`src/rtl/branch_seq_pkg.sv`:
```
// Shared definitions for the branch fetch/execute sequencer.
//   state_e   : sequencer state encoding (IDLE, T0..T6, ERR)
//   cond_e    : two-bit branch condition codes from the instruction
//   CTRL_W    : width of the control strobe bundle
//   Ctrl*     : bit positions of each strobe inside ctrl
//   cond_eval : resolves a condition code against bus-value properties
package branch_seq_pkg;

    typedef enum logic [3:0] {
        StIdle = 4'd0,
        StT0   = 4'd1,
        StT1   = 4'd2,
        StT2   = 4'd3,
        StT3   = 4'd4,
        StT4   = 4'd5,
        StT5   = 4'd6,
        StT6   = 4'd7,
        StErr  = 4'd8
    } state_e;

    typedef enum logic [1:0] {
        CondZr = 2'b00,  // branch if zero
        CondNz = 2'b01,  // branch if non-zero
        CondPl = 2'b10,  // branch if positive (sign clear)
        CondMi = 2'b11   // branch if negative (sign set)
    } cond_e;

    localparam int unsigned CTRL_W = 15;

    localparam int unsigned CtrlPcOut   = 0;
    localparam int unsigned CtrlMarIn   = 1;
    localparam int unsigned CtrlIncPc   = 2;
    localparam int unsigned CtrlPcIn    = 3;
    localparam int unsigned CtrlZIn     = 4;
    localparam int unsigned CtrlZlowOut = 5;
    localparam int unsigned CtrlRamRead = 6;
    localparam int unsigned CtrlMdrIn   = 7;
    localparam int unsigned CtrlMdrOut  = 8;
    localparam int unsigned CtrlIrIn    = 9;
    localparam int unsigned CtrlGra     = 10;
    localparam int unsigned CtrlROut    = 11;
    localparam int unsigned CtrlConIn   = 12;
    localparam int unsigned CtrlYIn     = 13;
    localparam int unsigned CtrlCOut    = 14;

    function automatic logic cond_eval(input cond_e cond, input logic is_zero,
                                       input logic sign);
        logic res;
        unique case (cond)
            CondZr:  res = is_zero;
            CondNz:  res = ~is_zero;
            CondPl:  res = ~sign;
            CondMi:  res = sign;
            default: res = 1'b0;
        endcase
        return res;
    endfunction

endpackage

```
`src/rtl/con_ff_logic.sv`:
```
// Branch condition evaluator and condition flag register.
//   clock    : rising-edge clock
//   clear    : asynchronous active-low reset, clears the flag
//   con_in_i : load strobe; flag captures the evaluated condition
//   cond_i   : condition code field from the instruction
//   bus_i    : register value under test
//   con_o    : registered condition flag, held while con_in_i is low
module con_ff_logic
    import branch_seq_pkg::*;
#(
    parameter int unsigned DATA_W = 32
) (
    input  logic              clock,
    input  logic              clear,
    input  logic              con_in_i,
    input  logic [1:0]        cond_i,
    input  logic [DATA_W-1:0] bus_i,
    output logic              con_o
);

    logic con_q;
    logic con_d;
    logic cond_true;

    always_comb begin
        cond_true = cond_eval(cond_e'(cond_i), (bus_i == '0), bus_i[DATA_W-1]);
        con_d     = con_in_i ? cond_true : con_q;
    end

    always_ff @(posedge clock or negedge clear) begin
        if (!clear) begin
            con_q <= 1'b0;
        end else begin
            con_q <= con_d;
        end
    end

    assign con_o = con_q;

endmodule

```
`src/rtl/branch_sequencer.sv`:
```
// Control sequencer for one instruction fetch followed by a conditional branch.
//   clock     : rising-edge clock
//   clear     : asynchronous active-low reset
//   start     : begin a sequence (only honoured in IDLE or at the end of T6)
//   mem_ready : memory read data valid, sampled while in T1
//   ir        : instruction register contents (opcode and condition fields)
//   bus_in    : register value evaluated by the branch condition in T3
//   ctrl      : datapath strobe bundle, decoded from the registered state
//   con       : registered branch-condition flag
//   busy      : high in every state but IDLE
//   done      : one-cycle pulse in T6
//   illegal   : one-cycle pulse in T3 when the opcode is not a branch
//   timeout   : sticky flag, set when the memory wait limit is reached
module branch_sequencer
    import branch_seq_pkg::*;
#(
    parameter int unsigned       DATA_W    = 32,
    parameter int unsigned       OPC_W     = 5,
    parameter logic [OPC_W-1:0]  BR_OPCODE = 5'b00100,
    parameter int unsigned       COND_LSB  = 19,
    parameter int unsigned       WAIT_MAX  = 15
) (
    input  logic              clock,
    input  logic              clear,
    input  logic              start,
    input  logic              mem_ready,
    input  logic [DATA_W-1:0] ir,
    input  logic [DATA_W-1:0] bus_in,
    output logic [CTRL_W-1:0] ctrl,
    output logic              con,
    output logic              busy,
    output logic              done,
    output logic              illegal,
    output logic              timeout
);

    localparam int unsigned CntW = (WAIT_MAX > 1) ? $clog2(WAIT_MAX + 1) : 1;

    state_e          state_q, state_d;
    logic [CntW-1:0] wait_cnt_q, wait_cnt_d;
    logic            timeout_q, timeout_d;

    logic [OPC_W-1:0] opcode;
    logic [1:0]       cond_field;
    logic             is_branch;
    logic [CntW-1:0]  wait_cnt_inc;

    assign opcode       = ir[DATA_W-1 -: OPC_W];
    assign cond_field   = ir[COND_LSB+1:COND_LSB];
    assign is_branch    = (opcode == BR_OPCODE);
    assign wait_cnt_inc = wait_cnt_q + CntW'(1);

    // Only the opcode and condition fields matter here.
    logic unused_ir_bits;
    assign unused_ir_bits = ^ir;

    always_comb begin
        state_d    = state_q;
        wait_cnt_d = wait_cnt_q;
        timeout_d  = timeout_q;
        ctrl       = '0;
        done       = 1'b0;
        illegal    = 1'b0;

        unique case (state_q)
            StIdle: begin
                if (start) begin
                    state_d = StT0;
                end
            end
            StT0: begin
                ctrl[CtrlPcOut] = 1'b1;
                ctrl[CtrlMarIn] = 1'b1;
                ctrl[CtrlIncPc] = 1'b1;
                ctrl[CtrlZIn]   = 1'b1;
                wait_cnt_d      = '0;
                state_d         = StT1;
            end
            StT1: begin
                ctrl[CtrlZlowOut] = 1'b1;
                ctrl[CtrlRamRead] = 1'b1;
                ctrl[CtrlMdrIn]   = 1'b1;
                // The counter is still zero only in the first T1 cycle, so the
                // incremented PC is written back exactly once per fetch.
                ctrl[CtrlPcIn]    = (wait_cnt_q == '0);
                if (mem_ready) begin
                    wait_cnt_d = '0;
                    state_d    = StT2;
                end else begin
                    wait_cnt_d = wait_cnt_inc;
                    if (wait_cnt_inc == CntW'(WAIT_MAX)) begin
                        timeout_d = 1'b1;
                        state_d   = StErr;
                    end
                end
            end
            StT2: begin
                ctrl[CtrlMdrOut] = 1'b1;
                ctrl[CtrlIrIn]   = 1'b1;
                state_d          = StT3;
            end
            StT3: begin
                if (is_branch) begin
                    ctrl[CtrlGra]   = 1'b1;
                    ctrl[CtrlROut]  = 1'b1;
                    ctrl[CtrlConIn] = 1'b1;
                    state_d         = StT4;
                end else begin
                    illegal = 1'b1;
                    state_d = StIdle;
                end
            end
            StT4: begin
                ctrl[CtrlPcOut] = 1'b1;
                ctrl[CtrlYIn]   = 1'b1;
                state_d         = StT5;
            end
            StT5: begin
                ctrl[CtrlCOut] = 1'b1;
                ctrl[CtrlZIn]  = 1'b1;
                state_d        = StT6;
            end
            StT6: begin
                ctrl[CtrlZlowOut] = 1'b1;
                // Not-taken branch leaves PC at the value written in T1.
                ctrl[CtrlPcIn]    = con;
                done              = 1'b1;
                state_d           = start ? StT0 : StIdle;
            end
            StErr: begin
                state_d = StErr;
            end
            default: begin
                state_d = StIdle;
            end
        endcase
    end

    always_ff @(posedge clock or negedge clear) begin
        if (!clear) begin
            state_q    <= StIdle;
            wait_cnt_q <= '0;
            timeout_q  <= 1'b0;
        end else begin
            state_q    <= state_d;
            wait_cnt_q <= wait_cnt_d;
            timeout_q  <= timeout_d;
        end
    end

    assign busy    = (state_q != StIdle);
    assign timeout = timeout_q;

    con_ff_logic #(
        .DATA_W (DATA_W)
    ) u_con_ff_logic (
        .clock    (clock),
        .clear    (clear),
        .con_in_i (ctrl[CtrlConIn]),
        .cond_i   (cond_field),
        .bus_i    (bus_in),
        .con_o    (con)
    );

endmodule

```
`config.mk`:
```
export PLATFORM = asap7
export DESIGN_NAME = branch_sequencer
export DESIGN_NICKNAME = d
export VERILOG_FILES = /design/src/rtl/branch_seq_pkg.sv /design/src/rtl/con_ff_logic.sv /design/src/rtl/branch_sequencer.sv
export SDC_FILE = /design/constraint.sdc
export NUM_CORES = 1
export LEC_CHECK = 0
export BUFFER_PORTS_ARGS = -buffer_cell BUFx2_ASAP7_75t_R
export CORE_ASPECT_RATIO = 1.25
export CORE_MARGIN = 0.75
export CORE_UTILIZATION = 25
export CORNER = TC
export CTS_CLUSTER_SIZE = 10
export DETAILED_ROUTE_END_ITERATION = 10
export SLEW_MARGIN = 0
export SYNTH_ARGS = -nofsm -noshare
export SYNTH_HDL_FRONTEND = slang
export SYNTH_HIERARCHICAL = 1
export SYNTH_MINIMUM_KEEP_SIZE = 0
export SYNTH_SLANG_ARGS = --single-unit
export TNS_END_PERCENT = 1
```
`constraint.sdc`:
```
# times in ps, capacitances in fF
create_clock -name clock -period 510 [get_ports clock]
set_input_delay 76.5 -clock clock [delete_from_list [all_inputs] [get_ports clock]]
set_output_delay 76.5 -clock clock [all_outputs]
set_load 1 [all_outputs]
```
== After elaboration in Yosys (flattened, before gate mapping) ==
Cells that the tools add are included.
Word-level totals
  register bits after elaboration: 10
  latch bits: 0
  memory bits (writable): 0
  bits in read-only memories: 0
  logic and storage cells: 57
  memories: 0
Cells by class
  add/sub/neg operators: 1
  multipliers: 0
  div/mod/pow operators: 0
  order comparisons: 0
  equality and inequality tests: 15
  shift-type cells: 0
  mux-type cells: 23
  bitwise logic cells: 3
  reduce and logical (&&, ||, !) cells: 11
Operators by type and width (number)
  case mux 4 bit (9 select lines): 1
  zero test 32 bit: 1
  equality test 4 x 3 -> 1 bit, second input constant: 4
  2-to-1 mux 4 bit: 4
  2-to-1 mux 1 bit: 9
  2-to-1 mux 3 bit: 3
  equality test 4 x 2 -> 1 bit, second input constant: 2
  equality test 4 bit, second input constant: 2
  zero test 4 bit: 2
  case mux 4 bit (2 select lines): 1
  2-to-1 mux 2 bit: 3
  OR reduction 2 bit: 3
  equality test 5 x 3 -> 1 bit, second input constant: 1
  adder 4 x 1 -> 4 bit, second input constant: 1
  equality test 2 bit, second input constant: 2
  equality test 4 x 1 -> 1 bit, second input constant: 1
  case mux 1 bit (4 select lines): 1
  nonzero test 4 bit: 1
  inequality test 3 bit, second input constant: 1
  NOT 1 bit: 3
  AND reduction 3 bit: 1
  equality test 2 x 1 -> 1 bit, second input constant: 1
  zero test 2 bit: 1
  inequality test 2 bit, second input constant: 1
  3 further kinds: 3

== Longest topological paths before layout ==
Gate-level depths: netlist of the first run.
  depth after elaboration: 5
  depth in mapped cells: 8
  gate-level depth less buffers: 7

== Cells and area by module ==
The synthesis of the first run kept the hierarchy.
Modules (own cells, without submodules)
  branch_sequencer: instances 1, cells each 83, area an instance 10.731 µm², seq. area each 3.412 µm²
  con_ff_logic: instances 1, cells each 26, area an instance 3.062 µm², seq. area each 0.379 µm²

== Worst setup path after synthesis of the first run ==
No wires, ideal clock.
  kind: reg2out
  start: register state_q[1]
  end: output port ctrl[3]
  arrival: 208.2 ps
  setup slack: 225.4 ps
  cell stages (with the launch flop): 7
  buffers on the path: 2
  cell sequence: DFFASRHQNx1 -> BUFx12f -> INVx5 -> AND4x1 -> BUFx6f -> AND5x1 -> AO21x2
On the way
  cells in the longest elaborated chain, start to end: 2
  elaborated cells on any way between the ends: 3
  those cells by class: 2 x eq/ne; 1 x mux
RTL lines
  from (decl): line branch_sequencer.sv:39  | state_e state_q, state_d;
  from (signal assigned): line branch_sequencer.sv:141  | state_q <= StIdle;
  from (signal assigned): line branch_sequencer.sv:145  | state_q <= state_d;
  equality test 4 x 3 -> 1 bit or equality test 4 x 2 -> 1 bit (tied branches): line branch_sequencer.sv:65  | unique case (state_q)
  case mux 1 bit (2 select lines) *: line branch_sequencer.sv:65
  to (decl): line branch_sequencer.sv:29  | output logic [CTRL_W-1:0] ctrl,
Every way passes the cells marked *; elsewhere a longest branch is shown, timed or not.

== Worst setup path in the final report of the first run ==
Same ends and word-level chain as after synthesis.

==> results of run 1 <==
-- power by group --
group	leakage (nW)	internal, W	switching [W]
logic	12.2	0.0000546	0.0000407
registers	1.66	0.0000301	0.0000185
clock network	0.443	0.0000125	0.00000844
-- worst max path at each step --
| stage | from | endpoint | slack [ps] | cells past startpoint |
|---|---|---|---|---|
| after floorplan | state_q[1]$_DFFE_PN0P_ | ctrl[3] | 225 | 6 |
| after global placement | state_q[1]$_DFFE_PN0P_ | ctrl[3] | 182 | 5 |
| after detailed placement | state_q[1]$_DFFE_PN0P_ | ctrl[3] | 183 | 5 |
| after CTS | state_q[1]$_DFFE_PN0P_ | ctrl[3] | 134 | 5 |
| after global routing | state_q[1]$_DFFE_PN0P_ | ctrl[3] | 124 | 5 |
| final | state_q[1]$_DFFE_PN0P_ | ctrl[3] | 138 | 5 |
-- sequential cells by signal, indices dropped and copies added, names as in the netlist --
register and count:
wait_cnt_q 4, u_con_ff_logic/con_o 1, timeout 1, state_q 4
-- stage by stage --
stage	setup WS, ps	cell area (sq um)	total power (W)	utilization
6_report	138	19.5	0.000165	0.366
5_1_grt	124	19.5	0.000173	0.366
4_1_cts	134	19.5	0.000166	0.366
3_5_place_dp	183	19.1	0.000145	0.358
3_3_place_gp	182	19.1	0.000145	0.358
2_1_floorplan	225	14.1	0.000131	-
-- cell families (layout without fill, tap and decap cells) --
kind of cell              count (synthesis)  count (layout)
other                                     2              10
buffers and inverters                    27              81
and+or+nand+nor                          43              43
xor gates and xnor gates                  1               1
DFF                                      10              10
AOI/OAI and AO/OA                        26              26
-- synthesized netlist by cell type, types with 2 or more instances --
cell,number
INVx1,13
DFFASRHQNx1,10
OR4x1,8
BUFx2,6
AND3x1,5
NOR2x1,5
OA21x2,5
OR3x1,5
AO21x1,4
OAI21x1,4
AND2x2,3
AND5x1,3
OR5x1,3
AND4x1,2
AOI21x1,2
BUFx3,2
BUFx6f,2
NAND2x1,2
OA211x2,2
OR2x2,2
TIEHIx1,2
-- layout make-up --
class                           count  area (sq um)  area share
Sequential cell                    10          3.79       0.194
Clock buffer                        4         0.394      0.0202
Tap cell                           60          1.75      0.0896
Timing Repair Buffer               62          4.52       0.232
Tie cell                           10         0.437      0.0224
Multi-Input combinational cell     70          7.90       0.405
Inverter                           15         0.729      0.0373
-- cells in the final DEF (no fill, tap or decap), types with 2 or more instances in the layout --
| cell | instances |
|---|---|
| AND2x2 | 3 |
| AND3x1 | 5 |
| AND4x1 | 2 |
| AND5x1 | 3 |
| AO21x1 | 4 |
| AOI21x1 | 2 |
| BUFx2 | 65 |
| DFFASRHQNx1 | 10 |
| INVx1 | 13 |
| NAND2x1 | 2 |
| NOR2x1 | 5 |
| OA211x2 | 2 |
| OA21x2 | 5 |
| OAI21x1 | 4 |
| OR2x2 | 2 |
| OR3x1 | 5 |
| OR4x1 | 8 |
| OR5x1 | 3 |
| TIEHIx1 | 10 |
-- per-layer routing --
metal	GRT usage	up-vias	share of wire
M7	0	-	0
M6	0	0	0
M5	0.0271	0	0.048
M4	0.0337	21	0.14
M3	0.102	84	0.45
M2	0.109	632	0.35
M1	-	501	-
==> summary.md, run 1 <==
| Metric | Value |
|---|---|
| Mapped Cells | 109 |
| Yosys warns | 33 |
| Worst-Skew Late Latency | 40 ps |
| Die Span X | 8.14 um |
| Ys flop type | DFFASRHQNx1 |
| Router iterations before antenna repair | 3 |
| Synth Register Bits | 10 |
| CP Launch Type | flip-flop |
| CP cell instances | INVx5, AND4x1, AND5x1, AO21x2, BUFx2 |
| Initial Util | 0.258 |
| Main combinational cell family by area after synthesis | simple AND/OR/NAND/NOR gates |
| Fin crit share | 0.730 |
| Routed Wire Length | 333 um |
| DRC errors left | 0 |
| Unrepaired setup endpoints after global routing | false |
| Slowest CP cell | DFFASRHQNx1 |
| Max cap viols | 0 |
| Filler Cell Count | 282 |
| Post-Place Cells | 227 |
| Routed wl M4 | 48 um |
| Type of destination of the critical path | output pin |
| Largest cells by area after synthesis | DFFASRHQNx1 (27%), OR4x1 (5.9%), INVx1 (4.1%), OA21x2 (3.7%), OAI21x1 (3.4%) |
| Num CTS Buffers | 3 |
| Yosys cell types | 40 |
| Pin count of the biggest net entering global routing | 13 |
| Family with the most delay on the worst path | flip-flops |
| Post-synthesis sequential area ratio | 0.275 |
| All-layer global routing usage | 0.0551 |
| Iter 0 DRT Violations | 14 |
| Synthesis-to-layout area growth | 41.5% |
| Number of global-route vias before repair | 1295 |
| Critical Path AT | 296 ps |
| Final Net Count | 240 |
| Cell Pwr Density | 8440 nW/um^2 |
| Via/cell ratio | 5.36 |
| Hold buffers post-CTS | 0 |
| Synth top area share | 0.275 |
| Worst-path clk slew | 21 ps |
| WS Path Type | reg2out |
| Placer congestion estimate | 0.501 |
| Largest area contributor in the netlist | DFFASRHQNx1 |
| Hold_ws | 32.1 ps |
| Ant diodes | 0 |
| Core Area | 53.4 sq um |
| Chip Height | 9.80 um |
| LEAKAGE | 14.3 nW |
| Count of final setup violators | 0 |
| Antenna viol nets, final | 0 |
| Vias | 1238 |
| Avg Cell Area, Syn | 0.127 sq um |
| Layout cell share with drive strength beyond 1 | 0.520 |
| Clk root buf | BUFx2 |
| Max VDD drop | 1.39 mV |
| HP Class | in2async |
| CTS H-tree lvls | 1 |
| Reg-to-reg startpoint | state_q[3]$_DFFE_PN0P_ |
| Setup Buffers After CTS | 0 |
| CTS tree | done |
| Status | finished, final reports clean |
| Slowest Stage Delay on Critical Path | 105 ps |
| Post-cts resize count | 0 |
| Final setup TNS | 0 ps |
| Synthesized area | 13.8 sq um |
| Gr ovfl total | 0 |
| Boundary Pins | 88 |
| Max Clock Freq | 2.69 GHz |
| RR Endpoint | u_con_ff_logic/con_o$_DFFE_PN0P_ |
| Clk buf depth | 2 |
| Max Slew Vio Count | 0 |
| XOR/XNOR Fraction of Synth Area | 0.0127 |
| Number of port buffers | 62 |
| CP required | 434 ps |
| First-pass GRT wire length | 565 um |
| Simple-Gate Fraction of Synth Area | 0.313 |
| DR WL/cell | 1.44 um |
| Detailed Place HPWL | 280 um |
| M2 Wirelength | 117 um |
| Worst slew pin tran | 118 ps |
| Crit path max fanout | 10 |
| Async S/R FF share, synth | 1.00 |
| Die area | 79.8 sq um |
| Non-filler cells, final | 231 |
| Clock sink total | 10 |
| Tmin final | 372 ps |
| Skew final | 3.00 ps |
| Cells on worst reg2reg path | 7 |
| M3 routed WL | 150 um |
| Slew margin rel. | 0.631 |
| Num rows | 30 |
| Worst Path Buf+Inv | 2 |
| Adder-Cell Fraction of Synth Area | 0 |
| Final hold vios | 0 |
| Share of the synthesized area in compound gates (AO/OA/AOI/OAI) | 0.247 |
| Worst reg-to-reg setup slack | 201 ps |
Power figures use the tool's default switching activity.
==> run 2: changes to the inputs <==
Settings changed: ABC_AREA set to 1.
Clock period 510 ps to 375 ps, I/O delays scaled along.
==> run 2 against run 1 <==
  * Clock-buffer cell count unchanged
  * Final cell count up 10%
  * Cell area rose by 9.9%
  * Hold slack worse by 21 ps
  * Clock skew is 0.16 ps lower
  * Core utilization rose by 0.80 points
  * Flip-flop and latch count did not move
  * Critical path depth grew 1
  * Die area rose by 5.8%
  * Sequential power up 7.8%
  * First-iteration DRC count is 130% higher
  * Critical path type unchanged
==> summary.md, run 2 <==
| Metric | Value |
|---|---|
| Gr ovfl total | 0 |
| Worst slew pin tran | 80.7 ps |
| Commonest non-fill, non-tap cell in the layout | BUFx2 |
| Setup Buffers After CTS | 0 |
| Placement Cell Area | 21.1 sq um |
| Yosys warns | 33 |
| Via/cell ratio | 4.58 |
| Routed Wire Length | 311 um |
| Max Clock Freq | 3.18 GHz |
| Fin crit share | 0.838 |
| P_int | 0.000116 W |
| Worst reg-to-reg setup slack | 146 ps |
| Initial Util | 0.257 |
| Die Span X | 8.37 um |
| Sequential power share | 0.239 |
| M3 routed WL | 142 um |
| Chip Height | 10.1 um |
| Cells on worst reg2reg path | 6 |
| Most common cell in the netlist | NOR2x1 |
| Avg Cell Area, Syn | 0.119 sq um |
| Type of destination of the critical path | output pin |
| Regs by FF count | state_q x4, wait_cnt_q x4 |
| Worst-path clk slew | 22 ps |
| Layout cell share with drive strength beyond 1 | 0.472 |
| Count of final setup violators | 0 |
| Register Area | 3.79 sq um |
| Hold_ws | 11.0 ps |
| Final Net Count | 262 |
| Synth Register Bits | 10 |
| Filler Cell Count | 296 |
| Iter 0 DRT Violations | 32 |
| Combinational Power Share | 0.630 |
| Number of global-route vias before repair | 1189 |
| Post-cts resize count | 0 |
| Core Area | 57.4 sq um |
| Router iterations before antenna repair | 2 |
| Largest area contributor in the netlist | DFFASRHQNx1 |
| Switching power | 0.000103 W |
| Clock power share | 0.132 |
| Post-Place Cells | 251 |
| Final hold vios | 0 |
| CP required | 319 ps |
| Status | finished, final reports clean |
| Sw frac | 0.471 |
| Die area | 84.5 sq um |
| Routed wl M4 | 39 um |
| Max Slew Vio Count | 0 |
| Synth top cells by count | NOR2x1 (29), NAND2x1 (15), DFFASRHQNx1 (10), INVx1 (10) |
| Post-layout util | 0.374 |
| Clk root buf | BUFx2 |
| Mapped Cells | 124 |
| Ys flop type | DFFASRHQNx1 |
| Num rows | 31 |
| LEAKAGE | 15.5 nW |
| Hold buffers post-CTS | 0 |
| DRC errors left | 0 |
| WS Path Type | reg2out |
| Post-synthesis sequential area ratio | 0.257 |
| Tmin final | 314 ps |
| Boundary Pins | 88 |
| Placer congestion estimate | 0.533 |
| Non-filler cells, final | 255 |
| Unrepaired setup endpoints after global routing | false |
| Num CTS Buffers | 3 |
| Synthesis-to-layout area growth | 45.5% |
| Final setup TNS | 0 ps |
| Yosys cell types | 25 |
| CTS H-tree lvls | 1 |
| CP Launch Type | flip-flop |
| Max VDD drop | 1.48 mV |
| Synthesized area | 14.8 sq um |
| HP Class | in2async |
| Pin count of the biggest net entering global routing | 11 |
| Skew final | 2.84 ps |
| DR WL/cell | 1.22 um |
| Clock sink total | 10 |
| Synth top area share | 0.257 |
| Worst-Skew Late Latency | 40 ps |
| Crit path max fanout | 5 |
| M2 Wirelength | 113 um |
| Commonest cells after routing, fill and taps aside | BUFx2 (65), NOR2x1 (29), NAND2x1 (15) |
| First-pass GRT wire length | 520 um |
| Largest cells by area after synthesis | DFFASRHQNx1 (26%), NOR2x1 (17%), NAND2x1 (8.9%), NOR2x2 (5.9%), NAND2x2 (4.9%) |
| Async S/R FF share, synth | 1.00 |
| RR Endpoint | u_con_ff_logic/con_o$_DFFE_PN0P_ |
| Critical Path AT | 258 ps |
| Max cap viols | 0 |
| Reg-to-reg startpoint | state_q[1]$_DFFE_PN0P_ |
| Cell Pwr Density | 10200 nW/um^2 |
| CTS tree | done |
| Antenna viol nets, final | 0 |
| Multi-input gate area | 9.74 sq um |
| Detailed Place HPWL | 281 um |
| Clk buf depth | 2 |
| Slew margin rel. | 0.748 |
| Number of port buffers | 62 |
| Final Cell Area | 21.5 sq um |
| Vias | 1169 |
| All-layer global routing usage | 0.0485 |
| Ant diodes | 0 |
-- run 2: cell count changes after synthesis, sizes merged, moves of 3 or more --
cell   change
OR4        -9
NAND2     +18
OA21       -4
NOR2      +30
OR2        -3
OR3        -3
AND5       -3
OR5        -3
XOR2       +3
BUF        -7
-- run 2: worst max-delay path, stage by stage (launching register included) --
cell         delay (ps)
DFFASRHQNx1          82
INVx2                28
NOR2x2               24
NAND2x1              26
INVx2                12
AO22x2               26
BUFx2                19
-- run 2: cell type report --
| type | instances | share of cell area |
|---|---|---|
| tap | 62 | 0.0842 |
| tie | 10 | 0.0204 |
| timing repair buffer | 62 | 0.211 |
| inverter | 15 | 0.0360 |
| multi-input combinational | 92 | 0.454 |
| clock buffer | 4 | 0.0183 |
| sequential | 10 | 0.177 |
-- run 2: how the worst max path moves through the flow --
stage	slack [ps]	from	endpoint
after floorplan	123	state_q[1]$_DFFE_PN0P_	ctrl[11]
after global placement	106	state_q[3]$_DFFE_PN0P_	ctrl[3]
after CTS	58	state_q[3]$_DFFE_PN0P_	ctrl[3]
after global routing	49	state_q[3]$_DFFE_PN0P_	ctrl[3]
after detailed placement	105	state_q[3]$_DFFE_PN0P_	ctrl[3]
final	61	state_q[3]$_DFFE_PN0P_	ctrl[3]
-- run 2: through the flow --
step	total power, W	worst slack, ps
6_report	0.000219	60.8
5_1_grt	0.000231	49.2
4_1_cts	0.000222	58.1
3_5_place_dp	0.000193	105
3_3_place_gp	0.000192	106
2_1_floorplan	0.000156	123
-- run 2: power by group through the flow --
stage / Clock, W / Sequential [W] / Combinational (W)
floorplan: 0 / 0.0000516 / 0.000104
global placement: 0 / 0.0000530 / 0.000139
detailed placement: 0 / 0.0000528 / 0.000140
CTS: 0.0000290 / 0.0000526 / 0.000140
global route: 0.0000302 / 0.0000535 / 0.000147
finish: 0.0000289 / 0.0000524 / 0.000138
-- run 2: kinds of logic after synthesis --
group                  Yosys count  share of synthesized area
AO/OA/AOI/OAI                   19                      0.144
XOR/XNOR                         4                     0.0435
buffers and inverters           20                     0.0771
flip-flops                      10                      0.257
other                            2                    0.00593
AND/OR/NAND/NOR                 69                      0.472
-- run 2: metal layers --
layer	vias to the layer above	GRT usage	part of all wire
M1	511	-	-
M2	567	0.0967	0.36
M3	73	0.0953	0.46
M4	18	0.0291	0.13
M5	0	0.0161	0.051
M6	0	0	0
M7	-	0	0
